### config.mk
export PLATFORM = asap7
export DESIGN_NAME = reg_writeback_flat
export DESIGN_NICKNAME = d
export VERILOG_FILES = /design/src/rtl/reg_writeback_if.sv /design/src/rtl/reg_writeback.sv /design/src/flat_wrapper.sv
export SDC_FILE = /design/constraint.sdc
export NUM_CORES = 1
export LEC_CHECK = 0
export BUFFER_PORTS_ARGS = -buffer_cell BUFx2_ASAP7_75t_R
export CAP_MARGIN = 20
export CORE_ASPECT_RATIO = 0.9
export CORE_UTILIZATION = 35
export CORNER = WC
export DETAILED_ROUTE_END_ITERATION = 10
export GPL_ROUTABILITY_DRIVEN = 0
export PLACE_DENSITY = 0.64
export SLEW_MARGIN = 5
export SYNTH_ARGS = -nofsm -noshare
export SYNTH_HDL_FRONTEND = slang
export SYNTH_SLANG_ARGS = --single-unit
### constraint.sdc
# times in ps, capacitances in fF
create_clock -name clk -period 1050 [get_ports clk]
set_input_delay 0 -clock clk [delete_from_list [all_inputs] [get_ports clk]]
set_output_delay 0 -clock clk [all_outputs]
set_load 2 [all_outputs]
### src/rtl/reg_writeback_if.sv
// Bundle of the three unit result channels, the issue reservation, the scoreboard
// queries and the register-file write port seen by reg_writeback.
interface reg_writeback_if #(
  parameter int DATA_W = 64,
  parameter int RN_W   = 6
);
  logic              u0_valid, u1_valid, u2_valid;
  logic [RN_W-1:0]   u0_rn, u1_rn, u2_rn;
  logic [DATA_W-1:0] u0_data, u1_data, u2_data;
  logic              u0_ready, u1_ready, u2_ready;

  logic              iss_valid;
  logic [RN_W-1:0]   iss_rn;

  logic [RN_W-1:0]   q1_rn, q2_rn, qw_rn;
  logic              q1_busy, q2_busy, qw_busy;

  logic              w_en;
  logic [RN_W-1:0]   w_rn;
  logic [DATA_W-1:0] w_data;
  logic              sb_err;

  modport master (
    output u0_valid, u1_valid, u2_valid,
    output u0_rn, u1_rn, u2_rn,
    output u0_data, u1_data, u2_data,
    input  u0_ready, u1_ready, u2_ready,
    output iss_valid, iss_rn,
    output q1_rn, q2_rn, qw_rn,
    input  q1_busy, q2_busy, qw_busy,
    input  w_en, w_rn, w_data, sb_err
  );

  modport slave (
    input  u0_valid, u1_valid, u2_valid,
    input  u0_rn, u1_rn, u2_rn,
    input  u0_data, u1_data, u2_data,
    output u0_ready, u1_ready, u2_ready,
    input  iss_valid, iss_rn,
    input  q1_rn, q2_rn, qw_rn,
    output q1_busy, q2_busy, qw_busy,
    output w_en, w_rn, w_data, sb_err
  );
endinterface

### src/rtl/reg_writeback.sv
// Writeback arbiter for the Raisin64 register file: one holding register per unit,
// round-robin onto a registered write port, plus a pending-write scoreboard.
module reg_writeback #(
  parameter int DATA_W = 64,
  parameter int RN_W   = 6
) (
  input  logic           clk,
  input  logic           rst_n,
  reg_writeback_if.slave bus
);
  localparam int NU   = 3;
  localparam int NQ   = 3;
  localparam int NREG = 1 << RN_W;

  logic [NU-1:0]     u_valid;
  logic [NU-1:0]     u_ready;
  logic [NU-1:0]     u_load;
  logic [RN_W-1:0]   u_rn   [NU];
  logic [DATA_W-1:0] u_data [NU];

  logic [RN_W-1:0]   q_rn [NQ];
  logic [NQ-1:0]     q_busy;

  logic [NU-1:0]     hold_v_q, hold_v_d;
  logic [RN_W-1:0]   hold_rn_q   [NU];
  logic [DATA_W-1:0] hold_data_q [NU];

  logic [1:0]        last_q, last_d;
  logic [1:0]        order [NU];
  logic [NU-1:0]     grant;
  logic [1:0]        grant_idx;
  logic              grant_any;

  logic              w_en_q;
  logic [RN_W-1:0]   w_rn_q;
  logic [DATA_W-1:0] w_data_q;

  logic [NREG-1:0]   pending_q, pending_d;
  logic              sb_err_q, sb_err_d;
  logic              iss_set;
  logic              iss_conflict;

  assign u_valid   = {bus.u2_valid, bus.u1_valid, bus.u0_valid};
  assign u_rn[0]   = bus.u0_rn;
  assign u_rn[1]   = bus.u1_rn;
  assign u_rn[2]   = bus.u2_rn;
  assign u_data[0] = bus.u0_data;
  assign u_data[1] = bus.u1_data;
  assign u_data[2] = bus.u2_data;

  assign bus.u0_ready = u_ready[0];
  assign bus.u1_ready = u_ready[1];
  assign bus.u2_ready = u_ready[2];

  assign q_rn[0] = bus.q1_rn;
  assign q_rn[1] = bus.q2_rn;
  assign q_rn[2] = bus.qw_rn;

  assign bus.q1_busy = q_busy[0];
  assign bus.q2_busy = q_busy[1];
  assign bus.qw_busy = q_busy[2];

  assign bus.w_en   = w_en_q;
  assign bus.w_rn   = w_rn_q;
  assign bus.w_data = w_data_q;
  assign bus.sb_err = sb_err_q;

  // Unit index examined k-th in this cycle's search, starting after last_q.
  function automatic logic [1:0] rr_slot(input logic [1:0] last, input logic [1:0] k);
    logic [2:0] s;
    s = {1'b0, last} + 3'd1 + {1'b0, k};
    if (s >= 3'd6)
      s = s - 3'd6;
    else if (s >= 3'd3)
      s = s - 3'd3;
    return s[1:0];
  endfunction

  for (genvar gi = 0; gi < NU; gi++) begin : g_order
    assign order[gi] = rr_slot(last_q, 2'(gi));
  end

  // Walk the search order backwards so the earliest valid slot overwrites the rest.
  always_comb begin
    grant     = '0;
    grant_idx = last_q;
    for (int k = NU - 1; k >= 0; k--) begin
      if (hold_v_q[order[k]]) begin
        grant            = '0;
        grant[order[k]]  = 1'b1;
        grant_idx        = order[k];
      end
    end
  end

  assign grant_any = |grant;
  assign last_d    = grant_any ? grant_idx : last_q;

  // A unit may refill its holding register in the same cycle it is drained.
  for (genvar gi = 0; gi < NU; gi++) begin : g_unit
    assign u_ready[gi]  = ~hold_v_q[gi] | grant[gi];
    assign u_load[gi]   = u_valid[gi] & u_ready[gi] & (u_rn[gi] != '0);
    assign hold_v_d[gi] = u_load[gi] | (hold_v_q[gi] & ~grant[gi]);
  end

  always_ff @(posedge clk) begin
    if (!rst_n) begin
      hold_v_q <= '0;
      for (int i = 0; i < NU; i++) begin
        hold_rn_q[i]   <= '0;
        hold_data_q[i] <= '0;
      end
    end else begin
      hold_v_q <= hold_v_d;
      for (int i = 0; i < NU; i++) begin
        if (u_load[i]) begin
          hold_rn_q[i]   <= u_rn[i];
          hold_data_q[i] <= u_data[i];
        end
      end
    end
  end

  always_ff @(posedge clk) begin
    if (!rst_n) begin
      w_en_q   <= 1'b0;
      w_rn_q   <= '0;
      w_data_q <= '0;
      last_q   <= 2'd2;
    end else begin
      w_en_q <= grant_any;
      last_q <= last_d;
      if (grant_any) begin
        w_rn_q   <= hold_rn_q[grant_idx];
        w_data_q <= hold_data_q[grant_idx];
      end
    end
  end

  // A register being written this cycle already reads free, so re-reserving it is legal.
  assign iss_set      = bus.iss_valid & (bus.iss_rn != '0);
  assign iss_conflict = iss_set & pending_q[bus.iss_rn] & ~(w_en_q & (w_rn_q == bus.iss_rn));
  assign sb_err_d     = sb_err_q | iss_conflict;

  always_comb begin
    pending_d = pending_q;
    if (w_en_q)
      pending_d[w_rn_q] = 1'b0;
    if (iss_set)
      pending_d[bus.iss_rn] = 1'b1;
    pending_d[0] = 1'b0;
  end

  always_ff @(posedge clk) begin
    if (!rst_n) begin
      pending_q <= '0;
      sb_err_q  <= 1'b0;
    end else begin
      pending_q <= pending_d;
      sb_err_q  <= sb_err_d;
    end
  end

  for (genvar gi = 0; gi < NQ; gi++) begin : g_query
    assign q_busy[gi] = pending_q[q_rn[gi]] & ~(w_en_q & (w_rn_q == q_rn[gi]));
  end

endmodule

### src/flat_wrapper.sv
// flat-port wrapper written by rule: the top's interface ports become plain ports
module reg_writeback_flat 
#(
  parameter int DATA_W = 64,
  parameter int RN_W   = 6
)
  (clk, rst_n, bus_u0_valid, bus_u1_valid, bus_u2_valid, bus_u0_rn, bus_u1_rn, bus_u2_rn, bus_u0_data, bus_u1_data, bus_u2_data, bus_u0_ready, bus_u1_ready, bus_u2_ready, bus_iss_valid, bus_iss_rn, bus_q1_rn, bus_q2_rn, bus_qw_rn, bus_q1_busy, bus_q2_busy, bus_qw_busy, bus_w_en, bus_w_rn, bus_w_data, bus_sb_err);
  reg_writeback_if #(.DATA_W(DATA_W), .RN_W(RN_W)) bus_i ();
  input  logic clk;
  input  logic rst_n;
  input wire logic [$bits(bus_i.u0_valid)-1:0] bus_u0_valid;
  input wire logic [$bits(bus_i.u1_valid)-1:0] bus_u1_valid;
  input wire logic [$bits(bus_i.u2_valid)-1:0] bus_u2_valid;
  input wire logic [$bits(bus_i.u0_rn)-1:0] bus_u0_rn;
  input wire logic [$bits(bus_i.u1_rn)-1:0] bus_u1_rn;
  input wire logic [$bits(bus_i.u2_rn)-1:0] bus_u2_rn;
  input wire logic [$bits(bus_i.u0_data)-1:0] bus_u0_data;
  input wire logic [$bits(bus_i.u1_data)-1:0] bus_u1_data;
  input wire logic [$bits(bus_i.u2_data)-1:0] bus_u2_data;
  output wire logic [$bits(bus_i.u0_ready)-1:0] bus_u0_ready;
  output wire logic [$bits(bus_i.u1_ready)-1:0] bus_u1_ready;
  output wire logic [$bits(bus_i.u2_ready)-1:0] bus_u2_ready;
  input wire logic [$bits(bus_i.iss_valid)-1:0] bus_iss_valid;
  input wire logic [$bits(bus_i.iss_rn)-1:0] bus_iss_rn;
  input wire logic [$bits(bus_i.q1_rn)-1:0] bus_q1_rn;
  input wire logic [$bits(bus_i.q2_rn)-1:0] bus_q2_rn;
  input wire logic [$bits(bus_i.qw_rn)-1:0] bus_qw_rn;
  output wire logic [$bits(bus_i.q1_busy)-1:0] bus_q1_busy;
  output wire logic [$bits(bus_i.q2_busy)-1:0] bus_q2_busy;
  output wire logic [$bits(bus_i.qw_busy)-1:0] bus_qw_busy;
  output wire logic [$bits(bus_i.w_en)-1:0] bus_w_en;
  output wire logic [$bits(bus_i.w_rn)-1:0] bus_w_rn;
  output wire logic [$bits(bus_i.w_data)-1:0] bus_w_data;
  output wire logic [$bits(bus_i.sb_err)-1:0] bus_sb_err;
  assign bus_i.u0_valid = bus_u0_valid;
  assign bus_i.u1_valid = bus_u1_valid;
  assign bus_i.u2_valid = bus_u2_valid;
  assign bus_i.u0_rn = bus_u0_rn;
  assign bus_i.u1_rn = bus_u1_rn;
  assign bus_i.u2_rn = bus_u2_rn;
  assign bus_i.u0_data = bus_u0_data;
  assign bus_i.u1_data = bus_u1_data;
  assign bus_i.u2_data = bus_u2_data;
  assign bus_u0_ready = bus_i.u0_ready;
  assign bus_u1_ready = bus_i.u1_ready;
  assign bus_u2_ready = bus_i.u2_ready;
  assign bus_i.iss_valid = bus_iss_valid;
  assign bus_i.iss_rn = bus_iss_rn;
  assign bus_i.q1_rn = bus_q1_rn;
  assign bus_i.q2_rn = bus_q2_rn;
  assign bus_i.qw_rn = bus_qw_rn;
  assign bus_q1_busy = bus_i.q1_busy;
  assign bus_q2_busy = bus_i.q2_busy;
  assign bus_qw_busy = bus_i.qw_busy;
  assign bus_w_en = bus_i.w_en;
  assign bus_w_rn = bus_i.w_rn;
  assign bus_w_data = bus_i.w_data;
  assign bus_sb_err = bus_i.sb_err;
  reg_writeback #(.DATA_W(DATA_W), .RN_W(RN_W)) u_core (.clk(clk), .rst_n(rst_n), .bus(bus_i));
endmodule
# Yosys cells after proc, flatten, opt, wreduce, memory -nomap -nowiden
# Memories as Yosys holds them, arrays and structs flattened. A register that Yosys moved wholly into a read port is not among the register bits.
# Cells that the tools add are included.
dict set report op_classes {
  n_addsub 9
  n_lt_le_gt_ge 19
  eq_ne 4
  n_mux 54
  n_bitwise 45
  reduce_logical 12
}
# op n
set op_table {}
lappend op_table {{64-bit 2-to-1 mux} 5}
lappend op_table {{64-bit AND} 1}
lappend op_table {{64-bit inverter} 1}
lappend op_table {{64-bit OR} 1}
lappend op_table {{6-bit by 7-bit less-than comparator with 1-bit output (second input constant)} 5}
lappend op_table {{1-bit binary-select mux with 6-bit select} 4}
lappend op_table {{6-bit == test} 4}
lappend op_table {{6-bit nonzero test} 4}
lappend op_table {{1-bit 2-to-1 mux} 22}
lappend op_table {{1-bit AND} 19}
lappend op_table {{2-bit 2-to-1 mux} 9}
lappend op_table {{6-bit 2-to-1 mux} 3}
lappend op_table {{1-bit OR} 13}
lappend op_table {{1-bit demux with 6-bit select} 2}
lappend op_table {{6-bit by 1-bit >= comparator with 1-bit output (second input constant)} 2}
lappend op_table {{2-bit subtractor (second input constant)} 6}
lappend op_table {{1-bit inverter} 10}
lappend op_table {{3-bit by 2-bit >= comparator with 1-bit output (second input constant)} 3}
lappend op_table {{3-bit >= comparator (second input constant)} 3}
lappend op_table {{2-bit by 3-bit less-than comparator with 1-bit output (second input constant)} 3}
lappend op_table {{3-bit 2-to-1 mux} 3}
lappend op_table {{1-bit binary-select mux with 2-bit select} 3}
lappend op_table {{1-bit demux with 2-bit select} 3}
lappend op_table {{2-bit by 1-bit >= comparator with 1-bit output (second input constant)} 3}
lappend op_table {{other kinds (6)} 11}
dict set report word_totals {
  ff_bits 71
  ram_bits 210
  in_bits 240
  out_inout_bits 78
  elab_cells 151
  memories 2
}
# memory words width rd rd_clocked_by_memory_dff wr line_no
set mem_list {}
lappend mem_list {u_core.hold_data_q 3 64 1 1 3 reg_writeback.sv:26} ;# logic [DATA_W-1:0] hold_data_q [NU];
lappend mem_list {u_core.hold_rn_q 3 6 1 1 3 reg_writeback.sv:25} ;# logic [RN_W-1:0] hold_rn_q [NU];

# Logic depth before layout (Yosys ltp)
# Gate-level depths: netlist of the first run.
dict set report logic_depth {
  word_depth 19
  mapped_depth 10
  ltp_nobuf 6
}

# Least setup slack after synthesis of the first run
# OpenSTA, ideal clock, no wires.
dict set report synth_timing {
  path_type {flip-flop to flip-flop}
  from {register u_core.last_q[0]}
  to {memory u_core.hold_data_q[0][56]}
  setup_time_ps 27.6
  arrival_time_ps 419.6
  required_ps 1022.4
  path_slack_ps 602.8
  path_stages_with_launch 10
  path_buffers 4
  period_less_slack_ps 447.2
  path_cell_list {DFFHQNx1 > INVx2 > AO21x1 > AO221x1 > BUFx3 > NAND2x2 > BUFx6f > BUFx2 > OA211x2 > BUFx2}
}
# element line_no
set synth_lines {}
lappend synth_lines {{start, declared} reg_writeback.sv:28} ;# logic [1:0] last_q, last_d;
lappend synth_lines {{start signal, assigned} reg_writeback.sv:132} ;# last_q <= last_d;
lappend synth_lines {{end, declared} reg_writeback.sv:26}

# Worst setup path after layout of the first run
dict set report layout_timing {
  from {register u_core.last_q[1]}
  to {register u_core.w_data_q[8] (netlist: u_core.bus.w_data[8]) (read register of u_core.hold_data_q)}
}
dict set report layout_via {
  elab_chain_cells 13
  word_cells_on_any_way 49
  cone_classes {add/sub: 9; order compare: 12; mux: 24; reduce/logical: 4}
}
# element line_no
set layout_lines {}
lappend layout_lines {{2-bit by 1-bit adder with 3-bit output} reg_writeback.sv:71} ;# s = {1'b0, last} + 3'd1 + {1'b0, k};
lappend layout_lines {{3-bit by 2-bit adder with 3-bit output} reg_writeback.sv:71}
lappend layout_lines {{3-bit by 2-bit >= comparator with 1-bit output or 2-bit subtractor (tied branches)} {reg_writeback.sv:74, reg_writeback.sv:75}}
lappend layout_lines {{2-bit 2-to-1 mux} reg_writeback.sv:74} ;# else if (s >= 3'd3)
lappend layout_lines {{2-bit 2-to-1 mux} reg_writeback.sv:72} ;# if (s >= 3'd6)
lappend layout_lines {{2-bit by 3-bit less-than comparator with 1-bit output (implied by the code) or 2-bit by 1-bit >= comparator with 1-bit output (tied branches)} reg_writeback.sv:90} ;# grant[order[k]] = 1'b1;
lappend layout_lines {{1-bit logical AND (implied by the code)} reg_writeback.sv:90}
lappend layout_lines {{1-bit 2-to-1 mux (implied by the code)} reg_writeback.sv:90}
lappend layout_lines {{1-bit demux with 2-bit select} reg_writeback.sv:90}
lappend layout_lines {{3-bit 2-to-1 mux (3 in a row)} reg_writeback.sv:88} ;# if (hold_v_q[order[k]]) begin
lappend layout_lines {{3-bit OR reduction} reg_writeback.sv:96} ;# assign grant_any = |grant;
lappend layout_lines {{end, declared} reg_writeback.sv:36} ;# logic [DATA_W-1:0] w_data_q;
# Several ways; a longest one is shown, not always the timed one. The select of a mux whose other input is x is not followed.
# A chain may end at the register's enable or synchronous reset.

==> impl_metrics.json, run 1 <==
{
  "worstPathArrival_ps": 820,
  "path_class": "reg -> reg",
  "tightest_slew_ps": 295.2,
  "wl_m3_um": 4305,
  "firstDrtPassIters": 4,
  "path_buf_inv": 2,
  "setup-tns-final_ps": 0,
  "synth_area_sq_um": 277.0,
  "cts_max_level": 1,
  "die_h_um": 28.69,
  "wl_um": 8802,
  "synth_compound_area_share_pct": 26.96,
  "synth_comb_area_leader": "compound AO/OA/AOI/OAI gates",
  "yosys.area.top_type_share_pct": 36.85,
  "route.detailed.drc": 0,
  "area_growth_pct": 29.07,
  "final-setup-viol-count": 0,
  "ant_nets": 0,
  "n_antenna_cell": 0,
  "p_leak_nw": 4176,
  "core_area_sq_um": 783.0,
  "cts_buffer_depth": 3,
  "grt_max_degree": 75,
  "cellPowerDensity_mw_per_mm2": 2321,
  "initial_core_util_pct": 35.37,
  "status": "completed",
  "ys_types": 32,
  "hp-class": "in -> reg",
  "fillCellCount": 3310,
  "grt-ovfl-total": 0,
  "nets": 3441,
  "cap_violations": 0,
  "cp_common_cell": "OA21x2",
  "clock_skew_ps": 13.06,
  "synth_ff_type": "DFFHQNx1",
  "wl_m4_um": 1154,
  "crit_family": "compound AO/OA/AOI/OAI gates",
  "layout-drive-gt1-share_pct": 50.67,
  "timing.final.crit_share_pct": 68.22,
  "dpl.hpwl_um": 5232,
  "synth_xor_area_share_pct": 1.274,
  "seqCellArea_sq_um": 102.1,
  "synth_seq_area_share_pct": 36.85,
  "slew_headroom_pct": 7.750,
  "slowest_stage": "OA21x2",
  "pin_count": 318,
  "cp-start-kind": "register",
  "rsz0062_at_grt": "no",
  "grt_util_all_layers_pct": 9.770,
  "die_x_um": 31.65,
  "fin_hold_ws_ps": 5.059,
  "port_buffers": 317,
  "synth_cells": 2279,
  "critPathCaptureType": "register",
  "synthAdderAreaFrac_pct": 0.04738,
  "synthSimpleGateAreaFrac_pct": 20.83,
  "synth.avg_cell_area_sq_um": 0.1215,
  "max-vdd-ir-drop_uv": 1312,
  "crit_chain": "INVx2, MAJx2, OA21x2, OA21x2, BUFx2, AO32x1, OA211x2",
  "async_flop_share_pct": 0,
  "grt_pass1_wl_um": 11470,
  "dp_cells": 2535,
  "crit_required_ps": 1154,
  "multi_input_area_sq_um": 136.0,
  "slew_violations": 0,
  "finalHoldViolations": 0,
  "synth_area_leaders": "DFFHQNx1 (37%), NAND2x1 (14%), OA211x2 (10%)",
  "yosys.area.top_type": "DFFHQNx1",
  "wl_per_cell_um": 2.543,
  "yosysWarningCount": 3,
  "syn-num-nets": 2519,
  "timing.fmax_mhz": 1396,
  "path_max_fanout": 44,
  "clock_sinks": 350,
  "first_global_vias": 21080,
  "numCtsBuffers": 20,
  "num_vias": 25860,
  "rows": 98,
  "ys_seq_elements": 350,
  "design.die.area_sq_um": 908.0,
  "slowest_delay_ps": 147,
  "final_cells": 3461,
  "drt-initial-drc-count": 688,
  "clockRootBuffer": "BUFx8",
  "min_period_ps": 716.3,
  "clk_pin_slew_ps": 26,
  "viasPerCell": 7.471,
  "drt-m2-wl_um": 2975,
  "insertion_delay_ps": 130,
  "cts_tree": "built"
}
## layout by cell type (no fill, tap or decap), types with 2 or more instances in the layout
cell       instances
AND2x2            54
AND3x1            46
AND4x1             6
AND5x1             6
AO21x1            74
AO221x1            3
AO22x1           142
AO32x1            88
AOI21x1           50
BUFx10             3
BUFx16f           18
BUFx2           1216
BUFx24             2
BUFx3              8
BUFx5              5
BUFx8              3
CKINVDCx8          2
DFFHQNx1         350
INVx1            282
INVx2              3
INVx3              4
INVx5              2
NAND2x1          440
NOR2x1             9
OA211x2          244
OA21x2            23
OA22x2             3
OA31x2             3
OAI22x1            7
OR2x2              9
OR3x1             66
OR4x1             14
OR5x1              2
XNOR2x2           21
## synth_stat cells, types with 6 or more instances
cell and count:
AO32x1 88, OR2x2 9, OA211x2 244, AOI21x1 50, OR3x1 66, AND5x1 6
XNOR2x2 21, AND4x1 6, NOR2x1 9, NAND2x1 440, OR4x1 14, INVx1 283
AO21x1 74, AO22x1 142, OA21x2 23, BUFx6f 9, AND3x1 46, OAI22x1 7
AND2x2 54, BUFx3 76, DFFHQNx1 350, BUFx2 241
## cells by family after synthesis
logic type	Yosys count
XOR/XNOR	22
buffers and inverters	615
adder cells (fa/ha/maj)	1
flip-flops	350
AO/OA/AOI/OAI	638
AND/OR/NAND/NOR	653
## flip-flops by register name, indices dropped and copies added (netlist names)
register and flops:
u_core.hold_data_q 192, u_core.bus.w_data 64, u_core.pending_q 63, u_core.hold_rn_q 18, u_core.bus.w_rn 6, u_core.hold_v_q 3
u_core.last_q 2, u_core.bus.sb_err 1, u_core.bus.w_en 1
## final timing paths
check / cells after the start / end / startpoint / slack [ps]
worst max register to register: 7 / u_core.bus.w_data[8] / u_core.last_q[1] / 334
worst min register to register: 2 / u_core.pending_q[56] / u_core.pending_q[56] / 101
worst max-delay path: 7 / u_core.bus.w_data[8] / u_core.last_q[1] / 334
worst min-delay path: 6 / u_core.hold_data_q[1][20] / bus_u1_data[20] / 5
## per-layer routing
layer | track usage, % | vias up | part of all wire [%]
M2 | 22.96 | 13660 | 34
M6 | 0 | 4 | 0.011
M4 | 3.007 | 340 | 13
M1 | - | 9474 | -
M5 | 2.150 | 8 | 4.1
M7 | 0 | - | 0.034
M3 | 19.50 | 2368 | 49
## worst register-to-register path: stages, from the launching register on
cell and delay [ps]:
DFFHQNx1 106, INVx2 29, MAJx2 43, OA21x2 92, OA21x2 147, BUFx2 157, AO32x1 75, OA211x2 41
## where the power goes
group	leakage (nW)	switching [mW]	internal (mW)
clock	189	0.118	0.130
combinational	3030	0.105	0.114
sequential	958	0.0188	0.341
total	4180	0.241	0.584
## final cells by class
cell class                 instances  share of cell area (%)
inverter                         286                   3.520
sequential                       350                   28.55
multi-input combinational       1314                   38.06
clock inverter                    10                  0.5343
timing repair buffer            1229                   25.16
clock buffer                      26                   2.178
tap                              246                   2.007
## through the flow
step	cell area [sq um]	util [%]	power, mW	setup WS (ps)
CTS	330.2	42.17	0.8021	369.8
global placement	282.9	36.13	0.5355	378.6
finish	357.5	45.66	0.8296	333.7
global route	357.5	45.66	0.8475	333.2
floorplan	277.0	-	0.5150	602.8
detailed placement	282.9	36.13	0.5367	373.8
## repair_timing
item	in CTS	in global routing
setup buffers	0	0
endpoints found under the setup margin	0	0
gates resized for setup	0	0
hold buffers	516	374
endpoints found under the hold margin	250	257
Note: power is estimated with default switching activity, not from simulation.
==> run 2, diff against run 1 <==
PLACE_DENSITY = 0.66   (was 0.64)
clock period = 650 ps   (was 1050 ps; I/O delays follow)
==> run 2 against run 1 <==
  * Critical path type unchanged
  * Sequential power grew 61%
  * Global-route usage is essentially flat
  * The run now ends with hold timing unresolved
  * Critical endpoint is now u_core.hold_data_q[0][20]
  * Clock power grew 57%
  * Worst setup slack lost 260 ps
  * Final cell count grew 1.6%
  * Count of clock-buffer cells in the layout grew 6
  * Core utilization grew 0.47 points
  * Critical path depth grew 1
==> impl_metrics.json, run 2 (synthesized netlist as in run 1, its figures left out) <==
{
  "status": "complete, but fails checks",
  "violations": "hold timing",
  "min_period_ps": 579.0,
  "pin_count": 318,
  "fin_hold_ws_ps": -2.305,
  "max-vdd-ir-drop_uv": 2033,
  "path_max_fanout": 28,
  "cellPowerDensity_mw_per_mm2": 3684,
  "core_area_sq_um": 783.0,
  "p_leak_nw": 4232,
  "setup-tns-final_ps": 0,
  "clock_sinks": 350,
  "ant_nets": 0,
  "die_x_um": 31.65,
  "viasPerCell": 7.431,
  "finalHoldViolations": 3,
  "rows": 98,
  "grt_max_degree": 98,
  "hp-class": "in -> reg",
  "wl_per_cell_um": 2.535,
  "first_global_vias": 21460,
  "slew_violations": 0,
  "cts_buffer_depth": 3,
  "grt-ovfl-total": 0,
  "num_vias": 26120,
  "r2r_end": "u_core.hold_data_q[0][20]",
  "final-setup-viol-count": 0,
  "tightest_slew_ps": 279.0,
  "min_from": "rst_n",
  "dpl.hpwl_um": 5283,
  "cts.repair.resized": 0,
  "r2r_cells": 8,
  "layout_common_cells": "BUFx2 (1261), NAND2x1 (440), DFFHQNx1 (350)",
  "cts_max_level": 1,
  "route.detailed.drc": 0,
  "cts_tree": "built",
  "rsz0062_at_grt": "no",
  "design.die.area_sq_um": 908.0,
  "firstDrtPassIters": 6,
  "postCtsSetupBuffers": 0,
  "path_class": "reg -> reg",
  "p_total_mw": 1.331,
  "timing.final.crit_share_pct": 89.08,
  "final_common_cell": "BUFx2",
  "numCtsBuffers": 21,
  "grt_pass1_wl_um": 11490,
  "dp_cells": 2551,
  "slew_headroom_pct": 12.80,
  "clock_skew_ps": 13.75,
  "initial_core_util_pct": 35.37,
  "worstPathArrival_ps": 701,
  "r2r_setup_slack_ps": 71,
  "crit_required_ps": 772,
  "die_h_um": 28.69,
  "clockRootBuffer": "BUFx8",
  "cts_hold_buf": 519,
  "n_antenna_cell": 0,
  "cp-start-kind": "register",
  "final_cells": 3515,
  "timing.fmax_mhz": 1727,
  "insertion_delay_ps": 134,
  "nets": 3495,
  "drt-initial-drc-count": 698,
  "area_growth_pct": 30.40,
  "worstReg2RegStart": "u_core.last_q[0]",
  "layout-drive-gt1-share_pct": 51.48,
  "min_to": "u_core.bus.w_data[49]",
  "regMostFlops": "u_core.hold_data_q",
  "clk_pin_slew_ps": 28,
  "critPathCaptureType": "register",
  "wl_um": 8910,
  "cap_violations": 0,
  "port_buffers": 317,
  "grt_util_all_layers_pct": 9.760,
  "worst_hold_path.num_cells": 3,
  "largest_reg_flops": 192
}
[run 2: cell count changes in the layout (fill, tap and decap cells not counted), moves of 2 or more]
| cell | change |
|---|---|
| INVx3 | -3 |
| BUFx6f | +8 |
| BUFx4f | +7 |
| CKINVDCx8 | -2 |
| BUFx2 | +45 |
| BUFx10 | -2 |
| BUFx3 | +3 |
[run 2: worst max-delay path by stage]
stage	from	end	slack, ps	cells past startpoint
final	u_core.last_q[0]	u_core.hold_data_q[0][20]	71	8
after global routing	u_core.last_q[0]	u_core.hold_data_q[0][20]	60	8
after CTS	u_core.bus.w_rn[1]	bus_qw_busy	84	5
after detailed placement	u_core.last_q[0]	u_core.hold_rn_q[0][3]	131	7
after global placement	u_core.last_q[0]	u_core.hold_rn_q[0][5]	140	7
after floorplan	u_core.last_q[0]	u_core.hold_data_q[0][56]	203	9
[run 2: per-layer routing]
| layer | up-vias | routed length, um | GRT usage, % |
|---|---|---|---|
| M1 | 9582 | - | - |
| M2 | 13640 | 2924 | 22.87 |
| M3 | 2532 | 4335 | 19.63 |
| M4 | 353 | 1246 | 2.999 |
| M5 | 8 | 394 | 2.014 |
| M6 | 2 | 6 | 0 |
| M7 | - | 3 | 0 |
[run 2: cell type report]
type | count | area [sq um]
clock buffer | 32 | 7.902
clock inverter | 5 | 1.035
fill | 3322 | 421.8
inverter | 286 | 12.58
multi-input combinational | 1314 | 136.0
sequential | 350 | 102.1
tap | 246 | 7.173
timing repair buffer | 1282 | 94.38
[run 2: report_power, final]
part | leakage (nW) | internal (mW) | switching (mW)
Sequential | 958 | 0.550 | 0.0296
Combinational | 3100 | 0.188 | 0.171
Clock | 177 | 0.201 | 0.186
[run 2: worst max-delay path, cell delays in order (launching register included)]
cell and delay [ps]:
DFFHQNx1 112, INVx2 27, AO21x1 42, AO221x1 62
NAND2x2 107, BUFx3 92, NAND2x1 25, OA211x2 57
BUFx2 34
[run 2: stage by stage]
stage	hold WS (ps)	worst slack [ps]	area (sq um)	util [%]
after global routing	-2.319	59.58	361.2	46.13
after global placement	36.65	140.3	284.7	36.35
after CTS	-87.67	84.20	331.4	42.33
final	-2.305	71.00	361.2	46.13
after floorplan	11.45	202.8	277.0	-
after detailed placement	36.93	130.7	284.7	36.35
==> run 3, diff against run 2 <==
--- a/constraint.sdc
+++ b/constraint.sdc
@@ -4,2 +4,2 @@
 set_output_delay 0 -clock clk [all_outputs]
-set_load 2 [all_outputs]
+set_load 5 [all_outputs]
==> run 3 against run 2 <==
  * The flow now finishes without violations
  * Critical path type unchanged
  * Largest power group unchanged
  * Flip-flop and latch count unchanged
  * Die area is the same
  * Combinational power rose by 5%
  * Clock power decreased by 1%
==> impl_metrics.json, run 3 (synthesized netlist as in run 1, its figures left out) <==
{
  "postCtsSetupBuffers": 0,
  "cts.repair.resized": 0,
  "route.detailed.drc": 0,
  "wl_per_cell_um": 2.569,
  "crit_family": "compound AO/OA/AOI/OAI gates",
  "drt-m2-wl_um": 2978,
  "num_vias": 26070,
  "die_h_um": 28.69,
  "regMostFlops": "u_core.hold_data_q",
  "wl_m3_um": 4495,
  "largest_reg_flops": 192,
  "crit_required_ps": 771,
  "finalHoldViolations": 0,
  "die_x_um": 31.65,
  "r2r_cells": 8,
  "worst_hold_path.num_cells": 6,
  "drt-initial-drc-count": 676,
  "tightest_slew_ps": 274.4,
  "slew_headroom_pct": 14.26,
  "path_buf_inv": 3,
  "first_global_vias": 21280,
  "rows": 98,
  "cp_num_cells": 8,
  "min_period_ps": 583.2,
  "area_growth_pct": 30.38,
  "p_leak_nw": 4230,
  "final-setup-viol-count": 0,
  "critPathCaptureType": "register",
  "r2r_setup_slack_ps": 67,
  "cp-start-kind": "register",
  "fin_area_sq_um": 361.1,
  "pin_count": 318,
  "timing.fmax_mhz": 1715,
  "dpl_cell_area_sq_um": 284.5,
  "path_class": "reg -> reg",
  "fillCellCount": 3312,
  "clock_power_share_pct": 28.5,
  "numCtsBuffers": 21,
  "wl_m4_um": 1176,
  "worstReg2RegStart": "u_core.last_q[0]",
  "grt_util_all_layers_pct": 9.736,
  "cts_tree": "built",
  "nets": 3495,
  "viasPerCell": 7.417,
  "cts_buffer_depth": 3,
  "rsz0062_at_grt": "no",
  "design.die.area_sq_um": 908.0,
  "ant_nets": 0,
  "status": "completed",
  "fin_ws_ps": 66.81,
  "p_sw_share_pct": 30.23,
  "n_antenna_cell": 0,
  "grt-ovfl-total": 0,
  "hp-class": "in -> reg",
  "firstDrtPassIters": 5,
  "clock_sinks": 350,
  "intPower_mw": 0.9341,
  "worstPathArrival_ps": 704,
  "cap_violations": 0,
  "initial_core_util_pct": 35.37,
  "grt_pass1_wl_um": 11430,
  "slowest_stage": "DFFHQNx1",
  "dpl.hpwl_um": 5246,
  "cellPowerDensity_mw_per_mm2": 3724,
  "cp-startpoint": "u_core.last_q[0]",
  "layout-drive-gt1-share_pct": 51.48,
  "cts_max_level": 1,
  "core_area_sq_um": 783.0,
  "slowest_delay_ps": 111,
  "highest_layer": "M7",
  "r2r_end": "u_core.hold_data_q[0][8]",
  "grt_max_degree": 91,
  "setup-tns-final_ps": 0,
  "p_switching_mw": 0.4066,
  "dp_slack_ps": 137.9,
  "crit_chain": "INVx2, AO21x1, AO221x1, NAND2x2, BUFx6f, NAND2x1, OA211x2, BUFx2",
  "endpoint": "u_core.hold_data_q[0][8]",
  "max-vdd-ir-drop_uv": 1842,
  "clock_skew_ps": 14.42,
  "timing.final.crit_share_pct": 89.72,
  "clockRootBuffer": "BUFx8",
  "path_max_fanout": 55,
  "clk_pin_slew_ps": 25,
  "layout_common_cells": "BUFx2 (1262), NAND2x1 (440), DFFHQNx1 (350)",
  "final_common_cell": "BUFx2",
  "insertion_delay_ps": 134,
  "slew_violations": 0,
  "sequentialPowerShare_pct": 43.2,
  "post-route-util_pct": 46.12,
  "cts_hold_buf": 519,
  "port_buffers": 317,
  "p_comb_share_pct": 28.3,
  "wl_um": 9030
}
## run 3: area by class of cell
class	instances	area, sq um	share of cell area [%]
Multi-Input combinational cell	1314	136.0	37.67
Inverter	286	12.58	3.484
Clock buffer	29	7.465	2.067
Tap cell	246	7.173	1.986
Timing Repair Buffer	1282	94.33	26.12
Sequential cell	350	102.1	28.26
Clock inverter	8	1.473	0.4078
## run 3: worst min-delay path by stage
| stage | slack, ps | startpoint | to |
|---|---|---|---|
| floorplan | 11 | bus_u1_data[0] | u_core.hold_data_q[1][0] |
| global placement | 37 | bus_u2_data[2] | u_core.hold_data_q[2][2] |
| detailed placement | 37 | bus_u1_data[38] | u_core.hold_data_q[1][38] |
| CTS | -86 | bus_u0_data[7] | u_core.hold_data_q[0][7] |
| global route | -3 | bus_u1_data[13] | u_core.hold_data_q[1][13] |
| finish | 3 | bus_u2_data[17] | u_core.hold_data_q[2][17] |
## run 3: per-stage QoR
stage | hold slack, ps | std cells | power, mW
finish | 2.533 | 3515 | 1.345
floorplan | 11.45 | 2279 | 0.8468
global route | -2.772 | 3515 | 1.373
detailed placement | 36.95 | 2550 | 0.8830
CTS | -86.31 | 3106 | 1.295
global placement | 36.73 | 2550 | 0.8812
## run 3: power by group through the flow
| stage | Clock (mW) | Sequential (mW) | Combinational, mW |
|---|---|---|---|
| after floorplan | 0 | 0.589 | 0.258 |
| after global placement | 0 | 0.595 | 0.286 |
| after detailed placement | 0 | 0.595 | 0.288 |
| after CTS | 0.382 | 0.580 | 0.333 |
| after global routing | 0.397 | 0.582 | 0.393 |
| final | 0.383 | 0.581 | 0.381 |
## run 3: layer usage
layer | vias to the layer above | global-route usage [%]
M3 | 2411 | 19.72
M4 | 335 | 3.265
M1 | 9582 | -
M2 | 13730 | 22.39
M5 | 8 | 1.974
M7 | - | 0.04277
M6 | 4 | 0.02034
## run 3: tightest hold or removal path: cells and delay by family
| kind | cells | cell delay [ps] |
|---|---|---|
| compound gates | 1 | 28 |
| buf+inv | 5 | 128 |
